### config.mk
export PLATFORM = asap7
export DESIGN_NAME = conv_line_feeder
export DESIGN_NICKNAME = d
export VERILOG_FILES = /design/src/rtl/conv_line_feeder.sv
export SDC_FILE = /design/constraint.sdc
export NUM_CORES = 1
export LEC_CHECK = 0
export BUFFER_PORTS_ARGS = -buffer_cell BUFx2_ASAP7_75t_R
export CAP_MARGIN = 30
export CORE_MARGIN = 1.5
export CORE_UTILIZATION = 63
export CORNER = BC
export DETAILED_ROUTE_END_ITERATION = 8
export HOLD_SLACK_MARGIN = 15.0
export PLACE_DENSITY = 0.95
export SLEW_MARGIN = 0
export SYNTH_ARGS = -nofsm -noshare
export SYNTH_HDL_FRONTEND = slang
export SYNTH_SLANG_ARGS = --single-unit
### constraint.sdc
# times in ps, capacitances in fF
create_clock -name i_clk -period 920 [get_ports i_clk]
set_input_delay 92 -clock i_clk [delete_from_list [all_inputs] [get_ports i_clk]]
set_output_delay 92 -clock i_clk [all_outputs]
set_load 1 [all_outputs]
### src/rtl/conv_line_feeder.sv
// Convolution line feeder: holds a TAPS-deep pixel window and a weight bank, and
// serialises each window to a MAC line one tap per cycle (oldest pixel first).
// Optional feature macro: CONV_FEED_PSUM_EN enables forwarding of the partial sum
// captured with each window's newest pixel on tap 0. Without it, o_psum is tied to 0.
module conv_line_feeder #(
  parameter int unsigned I_X    = 8,
  parameter int unsigned I_W    = 8,
  parameter int unsigned I_PSUM = 16,
  parameter int unsigned TAPS   = 5
) (
  input  logic              i_clk,
  input  logic              i_rst_n,
  input  logic              i_w_wr,
  input  logic [2:0]        i_w_addr,
  input  logic [I_W-1:0]    i_w_data,
  input  logic              i_start,
  input  logic [7:0]        i_len,
  input  logic              i_x_valid,
  input  logic [I_X-1:0]    i_x_data,
  input  logic [I_PSUM-1:0] i_psum,
  output logic              o_x_ready,
  output logic [I_X-1:0]    o_x,
  output logic [I_W-1:0]    o_w,
  output logic [I_PSUM-1:0] o_psum,
  output logic              o_valid,
  output logic              o_first,
  output logic              o_last,
  output logic              o_busy,
  output logic              o_done,
  output logic              o_err
);

  localparam int unsigned TapW = (TAPS > 1) ? $clog2(TAPS) : 1;
  localparam logic [TapW-1:0] LastTap = TapW'(TAPS - 1);

  typedef enum logic [2:0] {StIdle, StFill, StEmit, StWait, StDone} state_e;

  state_e          state_q, state_d;
  logic [TapW-1:0] tap_q, tap_d;
  logic [7:0]      pix_cnt_q, pix_cnt_d;
  logic [7:0]      len_q, len_d;
  logic [I_W-1:0]  w_q [TAPS];
  logic [I_W-1:0]  w_d [TAPS];
  logic [I_X-1:0]  win_q [TAPS];
  logic [I_X-1:0]  win_d [TAPS];

  logic [I_X-1:0]  x_q, x_d;
  logic [I_W-1:0]  wo_q, wo_d;
  logic            valid_q, valid_d;
  logic            first_q, first_d;
  logic            last_q, last_d;
  logic            busy_q, busy_d;
  logic            done_q, done_d;
  logic            err_q, err_d;
  logic            accept;

  assign accept = i_x_valid & o_x_ready;

  // Ready is a function of registered state only (never of i_x_valid).
  always_comb begin
    o_x_ready = 1'b0;
    unique case (state_q)
      StFill, StWait: o_x_ready = 1'b1;
      StEmit:         o_x_ready = (tap_q == LastTap) && (pix_cnt_q < len_q);
      default:        o_x_ready = 1'b0;
    endcase
  end

  // Next-state: window shift, weight writes, counters and FSM transitions.
  always_comb begin
    state_d   = state_q;
    tap_d     = tap_q;
    pix_cnt_d = pix_cnt_q;
    len_d     = len_q;
    w_d       = w_q;
    win_d     = win_q;
    err_d     = 1'b0;

    if (accept) begin
      win_d[0] = i_x_data;
      for (int i = 1; i < int'(TAPS); i++) win_d[i] = win_q[i-1];
      pix_cnt_d = pix_cnt_q + 8'd1;
    end

    unique case (state_q)
      StIdle: begin
        if (i_w_wr) begin
          for (int i = 0; i < int'(TAPS); i++) begin
            if (32'(i_w_addr) == 32'(i)) w_d[i] = i_w_data;
          end
        end
        if (i_start) begin
          if (32'(i_len) >= TAPS) begin
            len_d     = i_len;
            pix_cnt_d = '0;
            tap_d     = '0;
            state_d   = StFill;
          end else begin
            err_d = 1'b1;
          end
        end
      end
      StFill: begin
        if (accept && (32'(pix_cnt_q) + 32'd1 == TAPS)) begin
          tap_d   = '0;
          state_d = StEmit;
        end
      end
      StEmit: begin
        if (tap_q != LastTap) begin
          tap_d = tap_q + TapW'(1);
        end else begin
          tap_d = '0;
          if (accept)                 state_d = StEmit;
          else if (pix_cnt_q < len_q) state_d = StWait;
          else                        state_d = StDone;
        end
      end
      StWait: begin
        if (accept) begin
          tap_d   = '0;
          state_d = StEmit;
        end
      end
      StDone:  state_d = StIdle;
      default: state_d = StIdle;
    endcase
  end

  // Output registers are loaded from next-state so tap 0 appears the cycle after the accept.
  always_comb begin
    valid_d = (state_d == StEmit);
    x_d     = valid_d ? win_d[LastTap - tap_d] : '0;
    wo_d    = valid_d ? w_d[tap_d] : '0;
    first_d = valid_d && (tap_d == '0);
    last_d  = valid_d && (tap_d == LastTap);
    busy_d  = (state_d != StIdle);
    done_d  = (state_d == StDone);
  end

`ifdef CONV_FEED_PSUM_EN
  logic [I_PSUM-1:0] psum_q, psum_d, opsum_q, opsum_d;

  // Keep the psum of the newest pixel; present it only on tap 0.
  always_comb begin
    psum_d  = accept ? i_psum : psum_q;
    opsum_d = first_d ? psum_d : '0;
  end

  // Psum storage.
  always_ff @(posedge i_clk or negedge i_rst_n) begin
    if (!i_rst_n) begin
      psum_q  <= '0;
      opsum_q <= '0;
    end else begin
      psum_q  <= psum_d;
      opsum_q <= opsum_d;
    end
  end

  assign o_psum = opsum_q;
`else
  logic unused_psum;
  assign unused_psum = ^i_psum;
  assign o_psum      = '0;
`endif

  // All state and registered outputs.
  always_ff @(posedge i_clk or negedge i_rst_n) begin
    if (!i_rst_n) begin
      state_q   <= StIdle;
      tap_q     <= '0;
      pix_cnt_q <= '0;
      len_q     <= '0;
      w_q       <= '{default: '0};
      win_q     <= '{default: '0};
      x_q       <= '0;
      wo_q      <= '0;
      valid_q   <= 1'b0;
      first_q   <= 1'b0;
      last_q    <= 1'b0;
      busy_q    <= 1'b0;
      done_q    <= 1'b0;
      err_q     <= 1'b0;
    end else begin
      state_q   <= state_d;
      tap_q     <= tap_d;
      pix_cnt_q <= pix_cnt_d;
      len_q     <= len_d;
      w_q       <= w_d;
      win_q     <= win_d;
      x_q       <= x_d;
      wo_q      <= wo_d;
      valid_q   <= valid_d;
      first_q   <= first_d;
      last_q    <= last_d;
      busy_q    <= busy_d;
      done_q    <= done_d;
      err_q     <= err_d;
    end
  end

  assign o_x     = x_q;
  assign o_w     = wo_q;
  assign o_valid = valid_q;
  assign o_first = first_q;
  assign o_last  = last_q;
  assign o_busy  = busy_q;
  assign o_done  = done_q;
  assign o_err   = err_q;

endmodule

==> flow_summary.ini, run 1 <==
[worst_hold_path]
hold_class = register to register
min_from = win_q[7]$_DFF_PN0_
min_path_cells = 1
hold_end = win_q[7]$_DFF_PN0_

[clock_tree]
cts.clk_slew.worst_paths_ps = 12
insertion_delay_ps = 64
cts_hold_buf = 0
post-cts-setup-buffers = 0
cts_max_level = 4
cts_tree = done
clock-sinks = 123
root_buffer = BUFx4
clk_path_buf_depth = 2
numCtsBuffers = 17
ctsResizeCount = 0

[worst_setup_path]
cp_num_buf_inv = 2
r2r_cells = 10
arrival_ps = 397
cp.required_ps = 828
timing.rr.end = o_x[7]$_DFF_PN0_
critPathMaxStageDelay_ps = 73
reg2reg_from = pix_cnt_q[6]$_DFF_PN0_
critPathSlowestCell = INVx2
critPathKind = register to output port
critPathTopFamily = buffers and inverters
crit_fanout = 43
cp-end-kind = output port
path_cells = XNOR2x2 > AND2x2 > AO32x1 > OR5x1 > OA21x2 > INVx2 > BUFx2
rrSetupSlack_ps = 459
critPathLaunchType = register

[logic_synthesis]
syn_area_sq_um = 92.7
yosys_warnings = 1
syn_inst = 607
synth_area_per_cell_sq_um = 0.153
synthArstFlopShare_pct = 100
ys_ff_latch = 123
synth_cell_type_count = 42
synthFlopType = DFFASRHQNx1
ys_seq_area_share_pct = 50.3

[finish]
nFillCells = 654
stdcell_count = 863
syn2layout_area_growth_pct = 14.6
nets = 810
layout_common_cells = DFFASRHQNx1 (123), TIEHIx1 (123), OA21x2 (87)
n_antenna_cell = 0
drive_gt1_share_pct = 30.8

[global_routing]
grt_max_degree = 68
grt_pass1_wl_um = 2880
overflow = 0
grt_usage_pct = 9.60
grt_pass1_vias = 5856

[route]
vias_per_cell = 7.48
num_vias = 6455
dr.pass1.iters = 4
wl_um = 1820
drtIter0Drc = 249
wl_per_cell_um = 2.11
drc_errors = 0
ant_nets = 0

[outcome]
outcome = completed

[sta]
finalSetupViolCount = 0
worst_slack_ps = 431
finalCriticalPeriod_ps = 489
slew_violations = 0
tightest_slew_ps = 202
layout_worst_path_cycle_share_pct = 53.1
rsz0062_at_grt = no
fin_skew_ps = 4.25
relSlewSlack_pct = 36.8
timing.fmax_mhz = 2050
hold_viol = 0
tns_ps = 0

[place]
placement.io_buffers = 54
hpwl_um = 1200
gp_routability_congestion = 0.542
dp_slack_ps = 476
placed_cells = 830

[floorplan]
initial_utilization_pct = 64.5
io_pins = 87
core.rowCount = 44
core_sq_um = 144
dieArea_sq_um = 229
die_x_um = 15.1
die_y_um = 15.1

[power_and_ir_drop]
p_leak_nw = 54.1
ir_drop_mv = 2.43
power.density_mw_per_mm2 = 9670

[flow_run]
max_cap_viol_count = 0
[cell usage after synthesis, drive strengths merged (3+ instances only)]
master     number  area, sq um
DFFASRHQN     123         46.6
OA21           87         8.88
NAND2          68         5.95
BUF            57         4.84
INV            49         2.16
AND3           46         4.02
NOR2           33         2.95
AO21           16         1.40
OA33           14         2.04
AND2           12         1.05
AOI21          12         1.40
OR3            11         1.02
AO22           10         1.36
AO32            9         1.05
AO222           8         1.40
OR2             7        0.612
OR4             6        0.612
XNOR2           6        0.962
OAI21           5        0.583
NAND3           4        0.642
OA211           4        0.467
AND4            3        0.321
AOI22           3        0.437
[state kept, by name (all words and copies together) (netlist names), 2 cells and up]
register   flops
len_q          8
o_x            8
w_q           40
o_w            8
state_q        2
pix_cnt_q      8
tap_q          3
win_q         40
[layer usage]
layer  wire length [um]  global-route usage, %
M3                  965                   19.7
M4                  239                   3.52
M2                  579                   21.2
M7                    0                      0
M6                    0                      0
M5                   38                   2.41
[final cells by class]
class / instances / area (sq um) / area share, %
Clock inverter: 8 / 0.612 / 0.576
Sequential cell: 123 / 46.6 / 43.9
Tie cell: 139 / 6.08 / 5.72
Tap cell: 88 / 2.57 / 2.41
Clock buffer: 24 / 4.88 / 4.59
Inverter: 49 / 2.16 / 2.03
Timing Repair Buffer: 56 / 4.34 / 4.09
Multi-Input combinational cell: 376 / 39.0 / 36.7
[how the worst max path moves through the flow]
| stage | slack [ps] | cells past startpoint | endpoint | startpoint |
|---|---|---|---|---|
| after detailed placement | 476 | 10 | pix_cnt_q[6]$_DFF_PN0_ | pix_cnt_q[6]$_DFF_PN0_ |
| final | 431 | 7 | o_x_ready | pix_cnt_q[6]$_DFF_PN0_ |
| after CTS | 442 | 7 | o_x_ready | pix_cnt_q[6]$_DFF_PN0_ |
| after global placement | 478 | 10 | pix_cnt_q[6]$_DFF_PN0_ | pix_cnt_q[6]$_DFF_PN0_ |
| after global routing | 424 | 7 | o_x_ready | pix_cnt_q[6]$_DFF_PN0_ |
| after floorplan | 597 | 8 | o_x_ready | pix_cnt_q[6]$_DFF_PN0_ |
[cell families (layout without fill, tap and decap cells)]
| kind of cell | Yosys count | count (layout) | share of synthesized area (%) |
|---|---|---|---|
| other | 2 | 139 | 0.0943 |
| and+or+nand+nor | 193 | 193 | 18.9 |
| AOI/OAI and AO/OA | 176 | 176 | 22.0 |
| xor gates and xnor gates | 7 | 7 | 1.21 |
| buffers and inverters | 106 | 137 | 7.55 |
| DFF | 123 | 123 | 50.3 |
[per-stage QoR]
stage / power (W) / cell area (sq um) / hold slack [ps] / utilization (%)
after floorplan: 0.000747 / 98.7 / 36.2 / -
after global placement: 0.000771 / 100 / 37.4 / 69.9
after detailed placement: 0.000783 / 100 / 37.4 / 69.9
after CTS: 0.00102 / 106 / 37.9 / 73.8
after global routing: 0.00106 / 106 / 38.7 / 74.0
final: 0.00103 / 106 / 37.8 / 74.0
[report_power, final]
part	switching, W	internal [W]	total [W]
registers	0.0000600	0.000327	0.000387
logic	0.000196	0.000205	0.000402
clock network	0.0000865	0.000153	0.000240
No activity file was read; power rests on OpenSTA's default activity.
==> inputs of run 2 (changes only) <==
Settings changed: CORE_UTILIZATION 63 to 53, PLACE_DENSITY 0.95 to 0.88.
Clock period 920 ps to 405 ps, I/O delays scaled along.
==> run 2 against run 1 <==
Cell count increased by 6.7%; register-to-register slack got worse by 400 ps; wire length decreased by 6.3%; critical path type unchanged; critical endpoint unchanged; largest cell class unchanged.
==> flow_summary.ini, run 2 (synthesis results as in run 1) <==
[place]
placed_cells = 843
hpwl_um = 1140
gp_routability_congestion = 0.557
dp_slack_ps = 61.0
place_area_sq_um = 101
placement.io_buffers = 54

[worst_setup_path]
critPathLaunchType = register
cp_num_buf_inv = 3
startpoint = pix_cnt_q[6]$_DFF_PN0_
path_cells = XNOR2x2 > AND2x2 > AO32x1 > OR5x1 > OA21x2 > INVx2 > BUFx6f > BUFx2
critPathKind = register to output port
crit_fanout = 29
cp-end-kind = output port
rrSetupSlack_ps = 54
cp.required_ps = 365
reg2reg_from = pix_cnt_q[6]$_DFF_PN0_
timing.rr.end = pix_cnt_q[7]$_DFF_PN0_
r2r_cells = 10
critPathTopFamily = buffers and inverters
critPathSlowestCell = DFFASRHQNx1
arrival_ps = 326
critPathMaxStageDelay_ps = 57

[clock_tree]
numCtsBuffers = 17
ctsResizeCount = 0
post-cts-setup-buffers = 0
clock-sinks = 123
cts_hold_buf = 48
cts.clk_slew.worst_paths_ps = 10
clk_path_buf_depth = 2
cts_tree = done
cts_max_level = 4
insertion_delay_ps = 62
root_buffer = BUFx4

[sta]
slew_violations = 0
timing.fmax_mhz = 2730
tightest_slew_ps = 146
finalSetupViolCount = 0
worst_slack_ps = 38.8
rsz0062_at_grt = no
fin_skew_ps = 3.85
hold_viol = 0
finalCriticalPeriod_ps = 366
layout_worst_path_cycle_share_pct = 90.4
tns_ps = 0
relSlewSlack_pct = 54.4

[route]
wl_per_cell_um = 1.86
ant_nets = 0
drc_errors = 0
wl_um = 1710
dr.pass1.iters = 4
drtIter0Drc = 242
num_vias = 6397
vias_per_cell = 6.95

[outcome]
outcome = completed

[power_and_ir_drop]
p_leak_nw = 56.3
power.density_mw_per_mm2 = 21100
p_total_w = 0.00232
ir_drop_mv = 5.11

[global_routing]
grt_pass1_vias = 5845
grt_usage_pct = 8.15
grt_max_degree = 67
grt_pass1_wl_um = 2840
overflow = 0

[finish]
layout_common_cells = DFFASRHQNx1 (123), TIEHIx1 (123), BUFx2 (104)
final_area_sq_um = 110
nets = 862
syn2layout_area_growth_pct = 18.7
n_antenna_cell = 0
top_regs = w_q x40, win_q x40
stdcell_count = 921
drive_gt1_share_pct = 35.0

[floorplan]
dieArea_sq_um = 263
io_pins = 87
core.rowCount = 48
die_y_um = 16.2
core_sq_um = 171
die_x_um = 16.2
initial_utilization_pct = 54.3

[worst_hold_path]
hold_class = input port to async pin

[flow_run]
max_cap_viol_count = 0
-- run 2: cell count changes in the layout (fill, tap and decap cells not counted), sizes merged --
cell  previous run  this run
INV             57        52
BUF             80       135
-- run 2: how the worst max path moves through the flow --
stage	depth (start not counted)	endpoint	slack [ps]
2_1_floorplan	11	pix_cnt_q[6]$_DFF_PN0_	99
3_3_place_gp	10	pix_cnt_q[7]$_DFF_PN0_	63
3_5_place_dp	10	pix_cnt_q[7]$_DFF_PN0_	61
4_1_cts	8	o_x_ready	41
5_1_grt	8	o_x_ready	30
6_report	8	o_x_ready	39
-- run 2: per-layer routing --
| layer | wire length [um] | GRT usage (%) | vias to the layer above |
|---|---|---|---|
| M7 | 0 | 0 | - |
| M6 | 0 | 0 | 0 |
| M5 | 45 | 2.37 | 0 |
| M4 | 188 | 2.41 | 51 |
| M3 | 847 | 16.0 | 441 |
| M2 | 629 | 19.2 | 3531 |
| M1 | - | - | 2374 |
-- run 2: final cells by class --
type / count / area, sq um
Fill cell: 801 / 60.7
Sequential cell: 123 / 46.6
Multi-Input combinational cell: 376 / 39.0
Timing Repair Buffer: 108 / 8.09
Tie cell: 139 / 6.08
Clock buffer: 27 / 5.04
Tap cell: 96 / 2.80
Inverter: 49 / 2.16
Clock inverter: 3 / 0.277
-- run 2: where the power goes --
group / switching [W] / internal (W) / total [W]
Clock: 0.000184 / 0.000346 / 0.000530
Sequential: 0.000129 / 0.000742 / 0.000871
Combinational: 0.000438 / 0.000481 / 0.000918
-- run 2: through the flow --
stage	hold slack [ps]	utilization, %
floorplan	23.6	-
global placement	37.7	59.3
detailed placement	37.8	59.3
CTS	15.9	64.5
global route	15.3	64.5
finish	14.9	64.5
-- run 2: worst reg2reg max path: cells and delay by family (launching register included) --
kind / cells / stage delay, ps
AOI/OAI and AO/OA: 2 / 48
xor gates and xnor gates: 2 / 54
DFF: 1 / 57
buffers and inverters: 1 / 31
and+or+nand+nor: 5 / 147
==> inputs of run 3 (changes only) <==
Settings changed: CORE_UTILIZATION 53 to 59, PLACE_DENSITY 0.88 to 0.92.
Clock period 405 ps to 390 ps, I/O delays scaled along.
==> run 3 against run 2 <==
Critical path depth rose by 3; clock power barely moved; non-clock buffer count rose by 3; global-route usage rose by 1.0 points; die area fell by 8.3%; hold slack improved by 1.2 ps; wire length rose by 6.7%; sequential power rose by 4.5%; largest cell class unchanged; highest routed layer unchanged.
==> flow_summary.ini, run 3 (synthesis results as in run 1) <==
[outcome]
outcome = completed

[route]
drtIter0Drc = 242
wl_um = 1820
dr.pass1.iters = 6
ant_nets = 0
num_vias = 6628
drc_errors = 0
wl_per_cell_um = 1.99
vias_per_cell = 7.24

[power_and_ir_drop]
pwr-share-comb_pct = 40.1
power.density_mw_per_mm2 = 21900
pwr-share-clk_pct = 22.0
p_leak_nw = 56.0
ir_drop_mv = 5.69
internal_power_w = 0.00162
p_switching_w = 0.000783
swShare_pct = 32.5
p_seq_share_pct = 37.8

[clock_tree]
ctsResizeCount = 0
numCtsBuffers = 17
cts_tree = done
clk_path_buf_depth = 2
cts.clk_slew.worst_paths_ps = 10
insertion_delay_ps = 61
cts_max_level = 4
clock-sinks = 123
root_buffer = BUFx4

[sta]
finalSetupViolCount = 0
timing.fmax_mhz = 2850
slew_violations = 0
rsz0062_at_grt = no
layout_worst_path_cycle_share_pct = 90.1
tightest_slew_ps = 128
hold_viol = 0
holdWs_ps = 16.1
worst_slack_ps = 38.6
relSlewSlack_pct = 59.9
finalCriticalPeriod_ps = 351
tns_ps = 0
fin_skew_ps = 3.16

[floorplan]
core_sq_um = 152
core.rowCount = 45
die_y_um = 15.5
initial_utilization_pct = 61.2
die_x_um = 15.5
io_pins = 87
dieArea_sq_um = 241

[finish]
top_regs = w_q x40, win_q x40
layout_common_cells = DFFASRHQNx1 (123), TIEHIx1 (123), BUFx2 (107)
syn2layout_area_growth_pct = 18.4
final_area_sq_um = 110
multi_input_area_sq_um = 39.0
drive_gt1_share_pct = 35.1
n_antenna_cell = 0
stdcell_count = 916
nets = 865
regArea_sq_um = 46.6
nFillCells = 659

[worst_setup_path]
arrival_ps = 406
cp-end-kind = register
critPathKind = register to register
startpoint = pix_cnt_q[6]$_DFF_PN0_
rrSetupSlack_ps = 39
reg2reg_from = pix_cnt_q[6]$_DFF_PN0_
critPathLaunchType = register
cp.required_ps = 444
crit_fanout = 32

[global_routing]
grt_pass1_wl_um = 2960
overflow = 0
grt_usage_pct = 9.16
grt_pass1_vias = 6070
grt_max_degree = 54

[place]
place_area_sq_um = 101
dp_slack_ps = 48.3
placement.io_buffers = 54
hpwl_um = 1230
placed_cells = 838
gp_routability_congestion = 0.548

[worst_hold_path]
hold_class = input port to async pin

[flow_run]
max_cap_viol_count = 0
==> run 3: final timing paths <==
kind | endpoint | depth (start not counted)
hold reg to reg | win_q[1]$_DFF_PN0_ | 1
hold / removal | w_q[27]$_DFF_PN0_ | 3
setup / recovery | o_x[7]$_DFF_PN0_ | 11
max in group asynchronous | w_q[37]$_DFF_PN0_ | 3
setup reg to reg | o_x[7]$_DFF_PN0_ | 11
min in group i_clk | win_q[39]$_DFF_PN0_ | 5
==> run 3: layout make-up <==
type                            instances  area share [%]
Sequential cell                       123            42.5
Tie cell                              139            5.54
Clock buffer                           28            4.65
Inverter                               49            1.96
Timing Repair Buffer                  111            7.46
Multi-Input combinational cell        376            35.5
Tap cell                               90            2.39
==> run 3: power by group through the flow <==
stage / logic, W / registers (W) / clock network (W)
finish: 0.000966 / 0.000910 / 0.000530
global route: 0.00100 / 0.000921 / 0.000550
CTS: 0.000956 / 0.000909 / 0.000533
detailed placement: 0.000936 / 0.000918 / 0
global placement: 0.000916 / 0.000911 / 0
floorplan: 0.000881 / 0.000880 / 0
==> run 3: what timing repair did <==
item,CTS,global route
hold endpoints to repair,89,3
hold buffers,47,3
setup buffers,0,0
==> run 3: per-layer routing <==
metal	track usage, %	vias to the layer above	wire (um)
M2	20.2	3610	573
M7	0	-	0
M5	2.63	0	49
M1	-	2378	-
M6	0	0	0
M4	2.74	61	235
M3	19.1	579	967
==> run 3: through the flow <==
step	power [W]	utilization, %
floorplan	0.00176	-
global placement	0.00183	66.7
detailed placement	0.00185	66.7
CTS	0.00240	72.3
global route	0.00247	72.5
finish	0.00241	72.5
==> run 3: critical path: stages (launching register included) <==
cell and delay (ps):
DFFASRHQNx1 57, XNOR2x2 31, AND2x2 16, AO32x1 26
OR5x1 36, OA21x2 21, INVx2 17, BUFx3 36
AND2x2 32, AO211x2 26, NAND3x1 8, AO32x1 23
